<file path="config.mk">
export PLATFORM = ihp-sg13g2
export DESIGN_NAME = primogen_seq
export DESIGN_NICKNAME = d
export VERILOG_FILES = /design/src/rtl/primogen_seq.sv
export SDC_FILE = /design/constraint.sdc
export NUM_CORES = 1
export LEC_CHECK = 0
export BUFFER_PORTS_ARGS = -buffer_cell sg13g2_buf_4
export CORE_MARGIN = 20
export CORE_UTILIZATION = 55
export DETAILED_ROUTE_END_ITERATION = 8
export GPL_ROUTABILITY_DRIVEN = 1
export PLACE_DENSITY = 0.82
export SLEW_MARGIN = 30
export SYNTH_ARGS = -nofsm -noshare
export SYNTH_HDL_FRONTEND = slang
export SYNTH_SLANG_ARGS = --single-unit
</file>
<file path="constraint.sdc">
create_clock -name clk_i -period 4.5 [get_ports clk_i]
set_input_delay 0.225 -clock clk_i [delete_from_list [all_inputs] [get_ports clk_i]]
set_output_delay 0.225 -clock clk_i [all_outputs]
set_load 0.005 [all_outputs]
</file>
<file path="src/rtl/primogen_seq.sv">
// Random-access front end for one primogen: steps or restarts the generator
// until it sits on the requested prime index, then returns that prime.
//
// state     | meaning
// ----------+--------------------------------------------------------------
// S_INIT    | gen_rst pulse after reset
// S_SYNC    | wait for generator ready after INIT
// S_IDLE    | accept a request, decide between hit, step and restart
// S_RESTART | gen_rst pulse because the target is behind or position unknown
// S_RSYNC   | wait for generator ready after RESTART
// S_CHECK   | compare current index against target
// S_STEP    | one-cycle gen_go pulse
// S_WAIT_LO | wait for generator to go busy
// S_WAIT_HI | wait for generator to finish the step
// S_RESP    | hold response until the client takes it
module primogen_seq #(
    parameter int WIDTH   = 16,
    parameter int IDX_W   = 8,
    parameter int TIMEOUT = 4096
) (
    input  logic             clk_i,
    input  logic             rst_ni,
    input  logic             req_valid_i,
    input  logic [IDX_W-1:0] req_idx_i,
    output logic             req_ready_o,
    output logic             resp_valid_o,
    input  logic             resp_ready_i,
    output logic [WIDTH-1:0] resp_prime_o,
    output logic             resp_err_o,
    output logic             gen_rst_o,
    output logic             gen_go_o,
    input  logic             gen_ready_i,
    input  logic             gen_error_i,
    input  logic [WIDTH-1:0] gen_res_i
);

    localparam int               TW      = $clog2(TIMEOUT + 1);
    localparam logic [TW-1:0]    TMAX    = TW'(TIMEOUT);
    localparam logic [IDX_W-1:0] IDX_MAX = '1;

    typedef enum logic [3:0] {
        S_INIT,
        S_SYNC,
        S_IDLE,
        S_RESTART,
        S_RSYNC,
        S_CHECK,
        S_STEP,
        S_WAIT_LO,
        S_WAIT_HI,
        S_RESP
    } state_e;

    state_e           state_q,      state_d;
    logic [IDX_W-1:0] cur_idx_q,    cur_idx_d;
    logic [IDX_W-1:0] tgt_q,        tgt_d;
    logic             pos_valid_q,  pos_valid_d;
    logic [TW-1:0]    timer_q,      timer_d;
    logic             req_ready_q,  req_ready_d;
    logic             resp_valid_q, resp_valid_d;
    logic [WIDTH-1:0] resp_prime_q, resp_prime_d;
    logic             resp_err_q,   resp_err_d;
    logic             gen_go_q,     gen_go_d;
    logic             gen_rst_q,    gen_rst_d;

    logic timeout;
    logic counting;

    assign timeout  = (timer_q == TMAX);
    assign counting = (state_q == S_SYNC) || (state_q == S_RSYNC) ||
                      (state_q == S_WAIT_LO) || (state_q == S_WAIT_HI);

    always_comb begin
        state_d      = state_q;
        cur_idx_d    = cur_idx_q;
        tgt_d        = tgt_q;
        pos_valid_d  = pos_valid_q;
        timer_d      = timer_q;
        req_ready_d  = req_ready_q;
        resp_valid_d = resp_valid_q;
        resp_prime_d = resp_prime_q;
        resp_err_d   = resp_err_q;
        gen_go_d     = 1'b0;
        gen_rst_d    = 1'b0;

        case (state_q)
            S_INIT: begin
                state_d = S_SYNC;
            end
            S_SYNC: begin
                if (gen_ready_i && !gen_error_i) begin
                    cur_idx_d   = '0;
                    pos_valid_d = 1'b1;
                    req_ready_d = 1'b1;
                    state_d     = S_IDLE;
                end else if (gen_error_i || timeout) begin
                    pos_valid_d = 1'b0;
                    req_ready_d = 1'b1;
                    state_d     = S_IDLE;
                end
            end
            S_IDLE: begin
                if (req_valid_i && req_ready_q) begin
                    tgt_d       = req_idx_i;
                    req_ready_d = 1'b0;
                    if (pos_valid_q && req_idx_i == cur_idx_q) begin
                        resp_valid_d = 1'b1;
                        resp_err_d   = 1'b0;
                        resp_prime_d = gen_res_i;
                        state_d      = S_RESP;
                    end else if (pos_valid_q && req_idx_i > cur_idx_q) begin
                        gen_go_d = 1'b1;
                        state_d  = S_STEP;
                    end else begin
                        gen_rst_d = 1'b1;
                        state_d   = S_RESTART;
                    end
                end
            end
            S_RESTART: begin
                state_d = S_RSYNC;
            end
            S_RSYNC: begin
                if (gen_ready_i && !gen_error_i) begin
                    cur_idx_d   = '0;
                    pos_valid_d = 1'b1;
                    state_d     = S_CHECK;
                end else if (gen_error_i || timeout) begin
                    pos_valid_d  = 1'b0;
                    resp_valid_d = 1'b1;
                    resp_err_d   = 1'b1;
                    resp_prime_d = '0;
                    state_d      = S_RESP;
                end
            end
            S_CHECK: begin
                // The saturation guard keeps cur_idx from ever wrapping.
                if (cur_idx_q == tgt_q || cur_idx_q == IDX_MAX) begin
                    resp_valid_d = 1'b1;
                    resp_err_d   = 1'b0;
                    resp_prime_d = gen_res_i;
                    state_d      = S_RESP;
                end else begin
                    gen_go_d = 1'b1;
                    state_d  = S_STEP;
                end
            end
            S_STEP: begin
                state_d = S_WAIT_LO;
            end
            S_WAIT_LO: begin
                if ((gen_ready_i && gen_error_i) || timeout) begin
                    pos_valid_d  = 1'b0;
                    resp_valid_d = 1'b1;
                    resp_err_d   = 1'b1;
                    resp_prime_d = '0;
                    state_d      = S_RESP;
                end else if (!gen_ready_i) begin
                    state_d = S_WAIT_HI;
                end
            end
            S_WAIT_HI: begin
                if ((gen_ready_i && gen_error_i) || (!gen_ready_i && timeout)) begin
                    pos_valid_d  = 1'b0;
                    resp_valid_d = 1'b1;
                    resp_err_d   = 1'b1;
                    resp_prime_d = '0;
                    state_d      = S_RESP;
                end else if (gen_ready_i) begin
                    cur_idx_d = cur_idx_q + 1'b1;
                    state_d   = S_CHECK;
                end
            end
            S_RESP: begin
                if (resp_ready_i) begin
                    resp_valid_d = 1'b0;
                    resp_err_d   = 1'b0;
                    req_ready_d  = 1'b1;
                    state_d      = S_IDLE;
                end
            end
            default: begin
                state_d = S_INIT;
            end
        endcase

        // Timer restarts on every state change and saturates at TIMEOUT.
        if (state_d != state_q) begin
            timer_d = '0;
        end else if (counting && !timeout) begin
            timer_d = timer_q + 1'b1;
        end
    end

    always_ff @(posedge clk_i or negedge rst_ni) begin
        if (!rst_ni) begin
            state_q      <= S_INIT;
            cur_idx_q    <= '0;
            tgt_q        <= '0;
            pos_valid_q  <= 1'b0;
            timer_q      <= '0;
            req_ready_q  <= 1'b0;
            resp_valid_q <= 1'b0;
            resp_prime_q <= '0;
            resp_err_q   <= 1'b0;
            gen_go_q     <= 1'b0;
            gen_rst_q    <= 1'b1;
        end else begin
            state_q      <= state_d;
            cur_idx_q    <= cur_idx_d;
            tgt_q        <= tgt_d;
            pos_valid_q  <= pos_valid_d;
            timer_q      <= timer_d;
            req_ready_q  <= req_ready_d;
            resp_valid_q <= resp_valid_d;
            resp_prime_q <= resp_prime_d;
            resp_err_q   <= resp_err_d;
            gen_go_q     <= gen_go_d;
            gen_rst_q    <= gen_rst_d;
        end
    end

    assign req_ready_o  = req_ready_q;
    assign resp_valid_o = resp_valid_q;
    assign resp_prime_o = resp_prime_q;
    assign resp_err_o   = resp_err_q;
    assign gen_go_o     = gen_go_q;
    assign gen_rst_o    = gen_rst_q;

endmodule

</file>
## Yosys cells after proc, flatten, opt, wreduce, memory -nomap -nowiden

Index checks and enable logic that the tools add are counted.
Widths: inputs -> output; s select.

- Latch bits: 0
- Register bits: 55
- Memory bits (read-only): 0
- Output and inout bits: 21
- RAM bits: 0
- Input bits: 30
- Memories: 0

- Mux-type cells: 59
- $mul: 0
- Div/mod/pow operators: 0
- Equality and inequality tests: 27
- Reductions and logical operators: 31
- Shifts and indexed selects: 0
- Add/sub/neg operators: 2
- Bitwise operators: 0
- $lt $le $gt $ge: 1

Operators with widths:

| kind | count |
|---|---|
| $mux 16 | 7 |
| $pmux 16 s5 | 1 |
| $mux 4 | 12 |
| $pmux 4 s10 | 1 |
| $mux 1 | 26 |
| $mux 13 | 2 |
| $mux 8 | 3 |
| $eq 4x3->1 const B | 4 |
| $eq 8x8->1 | 2 |
| $pmux 8 s2 | 1 |
| $ne 2x2->1 const B | 7 |
| $add 13x1->13 const B | 1 |
| $eq 13x13->1 const B | 1 |
| $pmux 1 s6 | 2 |
| $reduce_and 4->1 | 3 |
| $reduce_and 9->1 | 1 |
| $add 8x1->8 const B | 1 |
| $eq 4x2->1 const B | 2 |
| $eq 4x4->1 const B | 2 |
| $eq 8x8->1 const B | 1 |
| $gt 8x8->1 | 1 |
| $ne 2x1->1 const B | 4 |
| $reduce_and 8->1 | 1 |
| $logic_and 1x1->1 | 7 |
| 15 further kinds | 27 |

## Depth between registers and ports, before layout

Gate-level depths: netlist of the first run.

- Word-level depth: 8
- Mapped depth: 10
- Mapped depth without buffers: 7

## Worst setup path after synthesis of the first run

Ideal clock, no wire load.

- Kind: register to register
- From: reg timer_q[10]
- To: reg resp_prime_q[10] (netlist: resp_prime_o[10])
- Stages on the path, launching flop included: 10
- Arrival: 1.319 ns
- Setup slack: 3.063 ns
- Clock period less this slack: 1.437 ns
- Required time: 4.382 ns
- Buffers on the path: 2
- Library setup time: 0.118 ns
- Cells stage by stage: dfrbpq_1 -> nor3_2 -> nand4_1 -> o21ai_1 -> a221oi_1 -> nor3_2 -> nand3_1 -> buf_4 -> buf_8 -> mux2_1

- Longest elaborated chain between the ends: 5

Ends and longest elaborated chain:

| item | RTL line | text |
|---|---|---|
| start, declared | 58 | `logic [TW-1:0] timer_q, timer_d;` |
| start signal, assigned | 213 | `timer_q <= timer_d;` |
| $eq 13x13->1 * | 69 | `assign timeout = (timer_q == TMAX);` |
| $logic_and 1x1->1 | 163 | `if ((gen_ready_i && gen_error_i) \|\| (!gen_ready_i && timeout)) begin` |
| $logic_or 1x1->1 | 163 |  |
| $ne 2x1->1 (no line) | n/a |  |
| $reduce_and 8->1 (no line) * | n/a |  |
| end signal, assigned | 216 | `resp_prime_q <= resp_prime_d;` |
| end, declared | 61 | `logic [WIDTH-1:0] resp_prime_q, resp_prime_d;` |

Every way passes the cells marked *; elsewhere a longest branch is shown, timed or not.
A chain may end at the register's enable or synchronous reset.

## Worst setup path in the final report of the first run

- From: reg state_q[0]
- To: reg timer_q[7]

- Longest elaborated chain between the ends: 6

Ends and longest elaborated chain:

| item | RTL line | text |
|---|---|---|
| start, declared | 54 | `state_e state_q, state_d;` |
| start signal, assigned | 209 | `state_q <= state_d;` |
| parallel branches: the longest is 6 deep, another holds $mux 13 | n/a |  |

Several ways; the timed one is not identified.

==> results of run 1 <==
[synthesized netlist by cell type, drive strengths merged]
cell	instances
a21o	4
a21oi	18
a221oi	9
a22oi	4
and2	22
and3	14
and4	3
buf	18
dfrbpq	55
inv	15
mux2	28
nand2	21
nand2b	11
nand3	15
nand3b	2
nand4	8
nor2	20
nor2b	17
nor3	14
nor4	10
o21ai	23
or2	6
or3	1
xnor2	14
xor2	15
[report_power, final]
group / internal, W / switching (W)
Sequential: 0.000894 / 0.0000751
Combinational: 0.000410 / 0.000398
Clock: 0.0000746 / 0.000103
[layer usage]
metal,up-vias,global-route usage,routed length [um]
Metal5,-,0,48
Metal3,126,0.115,4950
Metal4,5,0,600
Metal1,1462,-,-
Metal2,1309,0.194,5920
[registers in the layout, summed over array words and instances (netlist names)]
| register | cells |
|---|---|
| resp_prime_o | 16 |
| tgt_q | 8 |
| resp_err_o | 1 |
| req_ready_o | 1 |
| resp_valid_o | 1 |
| timer_q | 13 |
| cur_idx_q | 8 |
| gen_go_o | 1 |
| gen_rst_o | 1 |
| state_q | 4 |
| pos_valid_q | 1 |
[stage by stage]
stage / std cells / power, W / setup slack [ps] / hold slack, ps
3_5_place_dp: 424 / 0.00178 / 2620 / 315
6_report: 434 / 0.00196 / 2510 / 171
2_1_floorplan: 367 / 0.00155 / 3060 / 287
3_3_place_gp: 424 / 0.00176 / 2650 / 312
4_1_cts: 434 / 0.00196 / 2570 / 163
5_1_grt: 434 / 0.00206 / 2370 / 151
[cells by family (layout without fill, tap and decap cells)]
group | Yosys count | after routing | share of synthesized area
buffers and inverters | 33 | 100 | 0.0447
AND/OR/NAND/NOR | 164 | 164 | 0.262
AO/OA/AOI/OAI | 58 | 58 | 0.0981
multiplexers | 28 | 28 | 0.0835
flip-flops | 55 | 55 | 0.443
XOR/XNOR | 29 | 29 | 0.0692
[worst max-delay path, stage by stage (launching register included)]
cell	delay (ps)
dfrbpq_1	270
buf_1	210
nor2_1	110
a22oi_1	270
nand3_1	140
a221oi_1	180
o21ai_1	120
a22oi_1	210
buf_1	200
and3_1	150
[final timing paths]
kind / start / end / slack (ps) / depth (start not counted)
worst max register to register: state_q[0]$_DFF_PN0_ / timer_q[7]$_DFFE_PN0P_ / 2510 / 9
worst min register to register: resp_prime_o[9]$_DFFE_PN0P_ / resp_prime_o[9]$_DFFE_PN0P_ / 320 / 1
worst max-delay path: state_q[0]$_DFF_PN0_ / timer_q[7]$_DFFE_PN0P_ / 2510 / 9
worst min-delay path: rst_ni / timer_q[0]$_DFFE_PN0P_ / 170 / 1
min in group clk_i: req_idx_i[5] / tgt_q[5]$_DFFE_PN0P_ / 200 / 2
max in group asynchronous: rst_ni / pos_valid_q$_DFFE_PN0P_ / 3590 / 4
[cell type report]
type | instances | area (um2)
clock buffer | 9 | 131
fill | 536 | 3740
inverter | 15 | 81.6
multi-input combinational | 279 | 3120
timing repair buffer | 75 | 907
sequential | 55 | 2690
clock inverter | 1 | 5.44
==> run_results.csv, run 1 <==
group,metric,value,unit
clocking,postCtsSetupBuffers,0,
logic_synthesis,synth_nets,397,
clocking,cts_hold_buf,0,
job,drv_cap,0,
clocking,cts_repair_resize_count,0,
logic_synthesis,synth_area_per_cell,16.6,um2
layout,nNetsFinal,465,
critical_path,startpoint_type,"flip-flop",
logic_synthesis,synth-warning-count,1,
timing,worst_slew_pin_slew,382,ps
clocking,numCtsBuffers,9,
floorplan,pin_count,51,
logic_synthesis,synthCells,367,
layout,final_common_cell,"buf_4",
floorplan,start_util,0.570,
layout,area_growth,14.0,%
timing,setup_tns,0,ps
power_and_ir_drop,power_density,282,nW/um2
routing,drt_first_pass_iters,4,
worst_hold_path,hold_class,"input pin to asynchronous set/reset pin",
outcome,status,"finished clean",
routing,post-route-drc-count,0,
place,gp_congestion,0.545,
global_route,grtUsageTotal,0.0749,
logic_synthesis,synth_area_leader_cell,"dfrbpq_1",
global_route,grt_max_degree,9,
global_route,grt_pass1_wl,18.5,mm
layout,most-common-layout-cells,"buf_4, dfrbpq_1, mux2_1",
logic_synthesis,syn_area,6090,um2
timing,drv_fanout,0,
global_route,overflow,0,
routing,finalWirelength,11.5,mm
logic_synthesis,synth_seq_area_share,0.443,
layout,drive_gt1_frac,0.152,
timing,hold_viol,0,
critical_path,crit_arrival,2100,ps
critical_path,worst_ep_required_time,4610,ps
routing,ant_nets,0,
floorplan,core,10700,um2
logic_synthesis,netlist.area_leader.share,0.443,
logic_synthesis,synth_cell_type_count,30,
timing,relSlewSlack,0.848,
timing,final_max_slew_viol_count,0,
layout,fin_util,0.650,
layout,postLayoutCellArea,6940,um2
critical_path,path_class,"flip-flop to flip-flop",
clocking,clk_latency,240,ps
floorplan,die_h,145,um
place,io_buffers,50,
clocking,clock_path_buffers,2,
timing,period_needed,1990,ps
power_and_ir_drop,total_leakage_power,274,nW
power_and_ir_drop,ir_worst_vdd,3.94,mV
timing,clock.fmax,503,MHz
global_route,antenna_found_initial,0,
floorplan,fp.dieW,145,um
critical_path,worst-path-max-fanout,8,
timing,post-route-period-util,0.442,
floorplan,taps,0,
clocking,clkSinkCount,55,
routing,viasPerCell,6.69,
clocking,clkTransAtPathRegs,60,ps
floorplan,dieArea,21100,um2
clocking,root_buffer,"buf_4",
routing,drt_iter0_markers,191,
timing,setup_violations,0,
layout,diodes,0,
clocking,cts_tree,"done",
timing,skew,13.7,ps
logic_synthesis,netlist_top_cells_area,"dfrbpq_1, mux2_1, xor2_1, o21ai_1, xnor2_1",
clocking,ctsHtreeMaxLevel,3,
logic_synthesis,ys_ff_latch,55,
floorplan,rows,27,
timing,rsz0062_at_grt,"no",
routing,vias,2902,
routing,routedWlPerCell,26.5,um
place,place_area,6800,um2
global_route,grt_pass1_vias,2944,
critical_path,crit_path_end_kind,"flip-flop",
place,hpwlAfterDp,9.27,mm
Note: power is estimated with default switching activity, not from simulation.
==> inputs of run 2 (changes only) <==
==> constraint.sdc (replaced) <==
create_clock -name clk_i -period 1.99 [get_ports clk_i]
set_input_delay 0.0995 -clock clk_i [delete_from_list [all_inputs] [get_ports clk_i]]
set_output_delay 0.0995 -clock clk_i [all_outputs]
set_load 0.005 [all_outputs]
==> run 2 against run 1 <==
- first-iteration DRC count shrank 28%
- maximum frequency grew 7.6%
- sequential cell count is the same
- core utilization grew 0.54 points
- worst setup slack lost 2400 ps
- register-to-register slack lost 2400 ps
- combinational power grew 130%
- hold slack lost 100 ps
- non-clock buffer count grew 5
- largest power group unchanged
==> run_results.csv, run 2 (same netlist as run 1, synthesis figures left out) <==
group,metric,value,unit
global_route,overflow,0,
floorplan,start_util,0.570,
clocking,numCtsBuffers,9,
worst_hold_path,hold_class,"input pin to asynchronous set/reset pin",
place,hpwlAfterDp,9.14,mm
critical_path,crit_path_end_kind,"flip-flop",
layout,diodes,0,
clocking,clkTransAtPathRegs,60,ps
routing,ant_nets,0,
timing,worst_slew_pin_slew,330,ps
power_and_ir_drop,intPower,0.00316,W
floorplan,core,10700,um2
clocking,postCtsSetupBuffers,0,
timing,clock.fmax,541,MHz
layout,nNetsFinal,470,
timing,setup_violations,0,
clocking,clk_latency,230,ps
timing,post-route-period-util,0.929,
global_route,antenna_found_initial,0,
place,place_area,6860,um2
critical_path,crit_arrival,1960,ps
layout,postLayoutCellArea,7000,um2
timing,period_needed,1850,ps
routing,post-route-drc-count,0,
clocking,root_buffer,"buf_4",
floorplan,die_h,145,um
floorplan,dieArea,21100,um2
power_and_ir_drop,power.share.clock,0.089,
critical_path,reg2reg_depth,8,
floorplan,pin_count,51,
global_route,grt_pass1_vias,2970,
clocking,clkSinkCount,55,
layout,area_growth,15.0,%
routing,routedWlPerCell,25.5,um
routing,finalWirelength,11.2,mm
power_and_ir_drop,power_density,641,nW/um2
power_and_ir_drop,sw_frac_of_total,0.294,
timing,setup_tns,0,ps
critical_path,startpoint_type,"flip-flop",
place,gp_congestion,0.540,
critical_path,crit_family,"simple AND/OR/NAND/NOR gates",
clocking,ctsHtreeMaxLevel,3,
layout,drive_gt1_frac,0.159,
layout,most-common-layout-cells,"buf_4, dfrbpq_1, mux2_1",
global_route,grt_max_degree,9,
floorplan,fp.dieW,145,um
outcome,status,"finished clean",
clocking,cts_repair_resize_count,0,
critical_path,worst-path-max-fanout,6,
layout,fin_util,0.655,
routing,drt_first_pass_iters,4,
job,drv_cap,0,
power_and_ir_drop,total_leakage_power,272,nW
power_and_ir_drop,p_switching,0.00132,W
clocking,cts_tree,"done",
critical_path,crit_slowest_cell,"nand3_1",
critical_path,path_cells,"nor4_1 > nand2_1 > nor3_1 > a221oi_1 > nor3_2 > nand3_1 > buf_2 > mux2_1",
clocking,cts_hold_buf,0,
timing,skew,10.7,ps
floorplan,taps,0,
timing,rsz0062_at_grt,"no",
critical_path,worst_ep_required_time,2100,ps
routing,viasPerCell,6.51,
critical_path,critPathBufInv,1,
floorplan,rows,27,
global_route,grtUsageTotal,0.0729,
routing,drt_iter0_markers,137,
layout,largest_reg_flops,16,
timing,hold_viol,0,
power_and_ir_drop,ir_worst_vdd,7.42,mV
power_and_ir_drop,power_frac_comb,0.418,
place,io_buffers,50,
timing,final_max_slew_viol_count,0,
timing,drv_fanout,0,
global_route,grt_pass1_wl,17.8,mm
timing,relSlewSlack,0.869,
layout,fillCellCount,529,
power_and_ir_drop,p_seq_frac,0.494,
layout,final_common_cell,"buf_4",
critical_path,crit_cells,8,
critical_path,slowest_delay,310,ps
clocking,clock_path_buffers,2,
routing,vias,2859,
critical_path,path_class,"flip-flop to flip-flop",
## run 2: cell types whose count changed in the layout (fill, tap and decap cells not counted), sizes merged
cell / before / now
buf: 84 / 89
## run 2: layout make-up
type | count | area (um2) | area share
clock buffers | 9 | 131 | 0.0187
repair buffers | 80 | 965 | 0.138
multi-input cells | 279 | 3120 | 0.446
flip-flops and latches | 55 | 2690 | 0.385
clock inverters | 1 | 5.44 | 0.000778
inverters | 15 | 81.6 | 0.0117
## run 2: worst paths after layout
kind	endpoint	startpoint	slack [ps]
worst max-delay path	resp_prime_o[2]$_DFFE_PN0P_	timer_q[0]$_DFFE_PN0P_	140
worst min-delay path	timer_q[7]$_DFFE_PN0P_	rst_ni	70
worst max register to register	resp_prime_o[2]$_DFFE_PN0P_	timer_q[0]$_DFFE_PN0P_	140
worst min register to register	gen_rst_o$_DFF_PN1_	pos_valid_q$_DFFE_PN0P_	320
max in group asynchronous	resp_prime_o[4]$_DFFE_PN0P_	rst_ni	1400
min in group clk_i	tgt_q[5]$_DFFE_PN0P_	req_idx_i[5]	70
## run 2: stage by stage
step,total power [W],setup WS [ps],hold WS [ps],instances
CTS,0.00448,162,58.6,439
global placement,0.00404,211,301,429
detailed placement,0.00408,197,309,429
floorplan,0.00350,553,197,367
finish,0.00448,141,67.4,439
global route,0.00471,33.0,47.7,439
## run 2: power groups by stage
stage               sequential, W  clock [W]  combinational (W)
floorplan                 0.00217          0            0.00133
global placement          0.00222          0            0.00181
detailed placement        0.00224          0            0.00184
CTS                       0.00222   0.000406            0.00186
global route              0.00224   0.000444            0.00202
finish                    0.00221   0.000397            0.00187
## run 2: routing by layer
layer   wire (um)  track usage  vias up
Metal1          -            -     1470
Metal2       5730        0.182     1283
Metal3       4900        0.116      102
Metal4        525     0.000875        4
Metal5         29            0        -
==> inputs of run 3 (changes only) <==
--- a/config.mk
+++ b/config.mk
@@ -6,11 +6,12 @@
 export NUM_CORES = 1
 export LEC_CHECK = 0
 export BUFFER_PORTS_ARGS = -buffer_cell sg13g2_buf_4
+export CORE_ASPECT_RATIO = 1.25
 export CORE_MARGIN = 20
 export CORE_UTILIZATION = 55
 export DETAILED_ROUTE_END_ITERATION = 8
 export GPL_ROUTABILITY_DRIVEN = 1
-export PLACE_DENSITY = 0.82
+export PLACE_DENSITY = 0.8
 export SLEW_MARGIN = 30
 export SYNTH_ARGS = -nofsm -noshare
 export SYNTH_HDL_FRONTEND = slang
==> run 3 against run 2 <==
- clock-buffer cell count is the same
- combinational power shrank 3%
- worst setup slack gained 58 ps
- maximum frequency grew 3.2%
- critical endpoint is now resp_prime_o[4]$_DFFE_PN0P_
==> run_results.csv, run 3 (same netlist as run 1, synthesis figures left out) <==
group,metric,value,unit
global_route,grt_max_degree,9,
floorplan,start_util,0.573,
clocking,clkSinkCount,55,
critical_path,worst_ep_required_time,2100,ps
layout,nNetsFinal,470,
routing,finalWirelength,11.5,mm
timing,period_needed,1790,ps
job,drv_cap,0,
clocking,clkTransAtPathRegs,50,ps
floorplan,rows,30,
clocking,postCtsSetupBuffers,0,
routing,drt_first_pass_iters,4,
layout,largest_reg_flops,16,
timing,drv_fanout,0,
timing,skew,8.11,ps
global_route,overflow,0,
floorplan,die_h,158,um
clocking,numCtsBuffers,9,
timing,clock.fmax,558,MHz
worst_hold_path,hp-start,"req_idx_i[5]",
routing,drt_iter0_markers,157,
layout,diodes,0,
worst_hold_path,whs_path_depth,2,
global_route,grt_pass1_wl,17.7,mm
routing,ant_nets,0,
critical_path,reg2reg_to,"resp_prime_o[4]$_DFFE_PN0P_",
critical_path,timing.rr.start,"cur_idx_q[0]$_DFFE_PN0P_",
routing,post-route-drc-count,0,
critical_path,cp-startpoint,"cur_idx_q[0]$_DFFE_PN0P_",
routing,metal3_wirelength,3.88,mm
power_and_ir_drop,p_switching,0.00129,W
layout,final_common_cell,"buf_4",
layout,most-common-layout-cells,"buf_4, dfrbpq_1, mux2_1",
timing,setup_tns,0,ps
layout,area_growth,14.7,%
routing,wl_metal2,6.90,mm
timing,hold_viol,0,
timing,relSlewSlack,0.879,
clocking,clock_path_buffers,2,
clocking,cts_tree,"done",
power_and_ir_drop,power_density,635,nW/um2
power_and_ir_drop,p_seq_frac,0.503,
timing,holdWs,56.2,ps
place,hpwlAfterDp,9.43,mm
layout,fillCellCount,536,
outcome,status,"finished clean",
clocking,ctsHtreeMaxLevel,3,
global_route,antenna_found_initial,0,
floorplan,fp.dieW,134,um
floorplan,pin_count,51,
global_route,grtUsageTotal,0.0762,
worst_hold_path,hold_class,"input pin to flip-flop",
clocking,root_buffer,"buf_4",
clocking,clk_latency,240,ps
critical_path,crit_path_end_kind,"flip-flop",
power_and_ir_drop,intPower,0.00314,W
critical_path,crit_arrival,1910,ps
timing,worst_slew_pin_slew,303,ps
global_route,grt_pass1_vias,2827,
floorplan,taps,0,
floorplan,dieArea,21100,um2
critical_path,reg2reg_depth,9,
power_and_ir_drop,sw_frac_of_total,0.291,
power_and_ir_drop,total_leakage_power,267,nW
routing,vias,2807,
routing,wl_metal4,680,um
layout,drive_gt1_frac,0.157,
critical_path,worst-path-max-fanout,8,
critical_path,startpoint_type,"flip-flop",
timing,setup_violations,0,
floorplan,core,10600,um2
routing,viasPerCell,6.39,
power_and_ir_drop,power.share.clock,0.088,
critical_path,r2r_setup_slack,200,ps
power_and_ir_drop,power_frac_comb,0.409,
routing,routedWlPerCell,26.1,um
timing,post-route-period-util,0.900,
power_and_ir_drop,ir_worst_vdd,5.29,mV
layout,fin_util,0.658,
critical_path,path_class,"flip-flop to flip-flop",
timing,final_max_slew_viol_count,0,
clocking,cts_hold_buf,0,
worst_hold_path,holdPathEnd,"tgt_q[5]$_DFFE_PN0P_",
timing,rsz0062_at_grt,"no",
place,gp_congestion,0.506,
place,io_buffers,50,
[run 3: what timing repair did]
action / CTS / global route
endpoints found under the hold margin: 0 / 0
resized for setup: 0 / 1
setup endpoints to repair: 0 / 3
[run 3: per-layer routing]
metal,share of wire,up-vias,track usage
Metal3,0.34,108,0.0902
Metal1,-,1476,-
Metal5,0,-,0
Metal2,0.60,1223,0.228
Metal4,0.059,0,0.00617
[run 3: power by group through the flow]
stage	sequential (W)	clock (W)	combinational, W
floorplan	0.00217	0	0.00133
global placement	0.00224	0	0.00177
detailed placement	0.00225	0	0.00180
CTS	0.00223	0.000407	0.00181
global route	0.00226	0.000434	0.00197
finish	0.00223	0.000390	0.00181
[run 3: final cells by class]
type | instances | area, um2 | area share
Clock buffer | 9 | 131 | 0.0187
Clock inverter | 1 | 5.44 | 0.000780
Inverter | 15 | 81.6 | 0.0117
Multi-Input combinational cell | 279 | 3120 | 0.447
Sequential cell | 55 | 2690 | 0.386
Timing Repair Buffer | 80 | 949 | 0.136
[run 3: worst max path at each step]
stage	cells after the start	end
final	9	resp_prime_o[4]$_DFFE_PN0P_
after CTS	9	resp_prime_o[4]$_DFFE_PN0P_
after detailed placement	9	resp_prime_o[5]$_DFFE_PN0P_
after floorplan	9	resp_prime_o[10]$_DFFE_PN0P_
after global routing	9	timer_q[6]$_DFFE_PN0P_
after global placement	9	resp_prime_o[5]$_DFFE_PN0P_
[run 3: per-stage QoR]
step                total power, W  instances  instance area, um2  setup WS, ps
floorplan                  0.00350        367                6090           553
global placement           0.00401        429                6840           278
detailed placement         0.00405        429                6840           205
CTS                        0.00445        439                6980           176
global route               0.00467        439                6980          45.6
finish                     0.00443        439                6980           199
[run 3: worst max-delay path, cell delays in order (launching register included)]
cell      delay [ps]
dfrbpq_1         210
buf_1            160
xor2_1           140
nor4_2           190
and3_1           180
a21oi_1           80
o21ai_1          180
nand3_1          180
buf_2            180
mux2_1           150
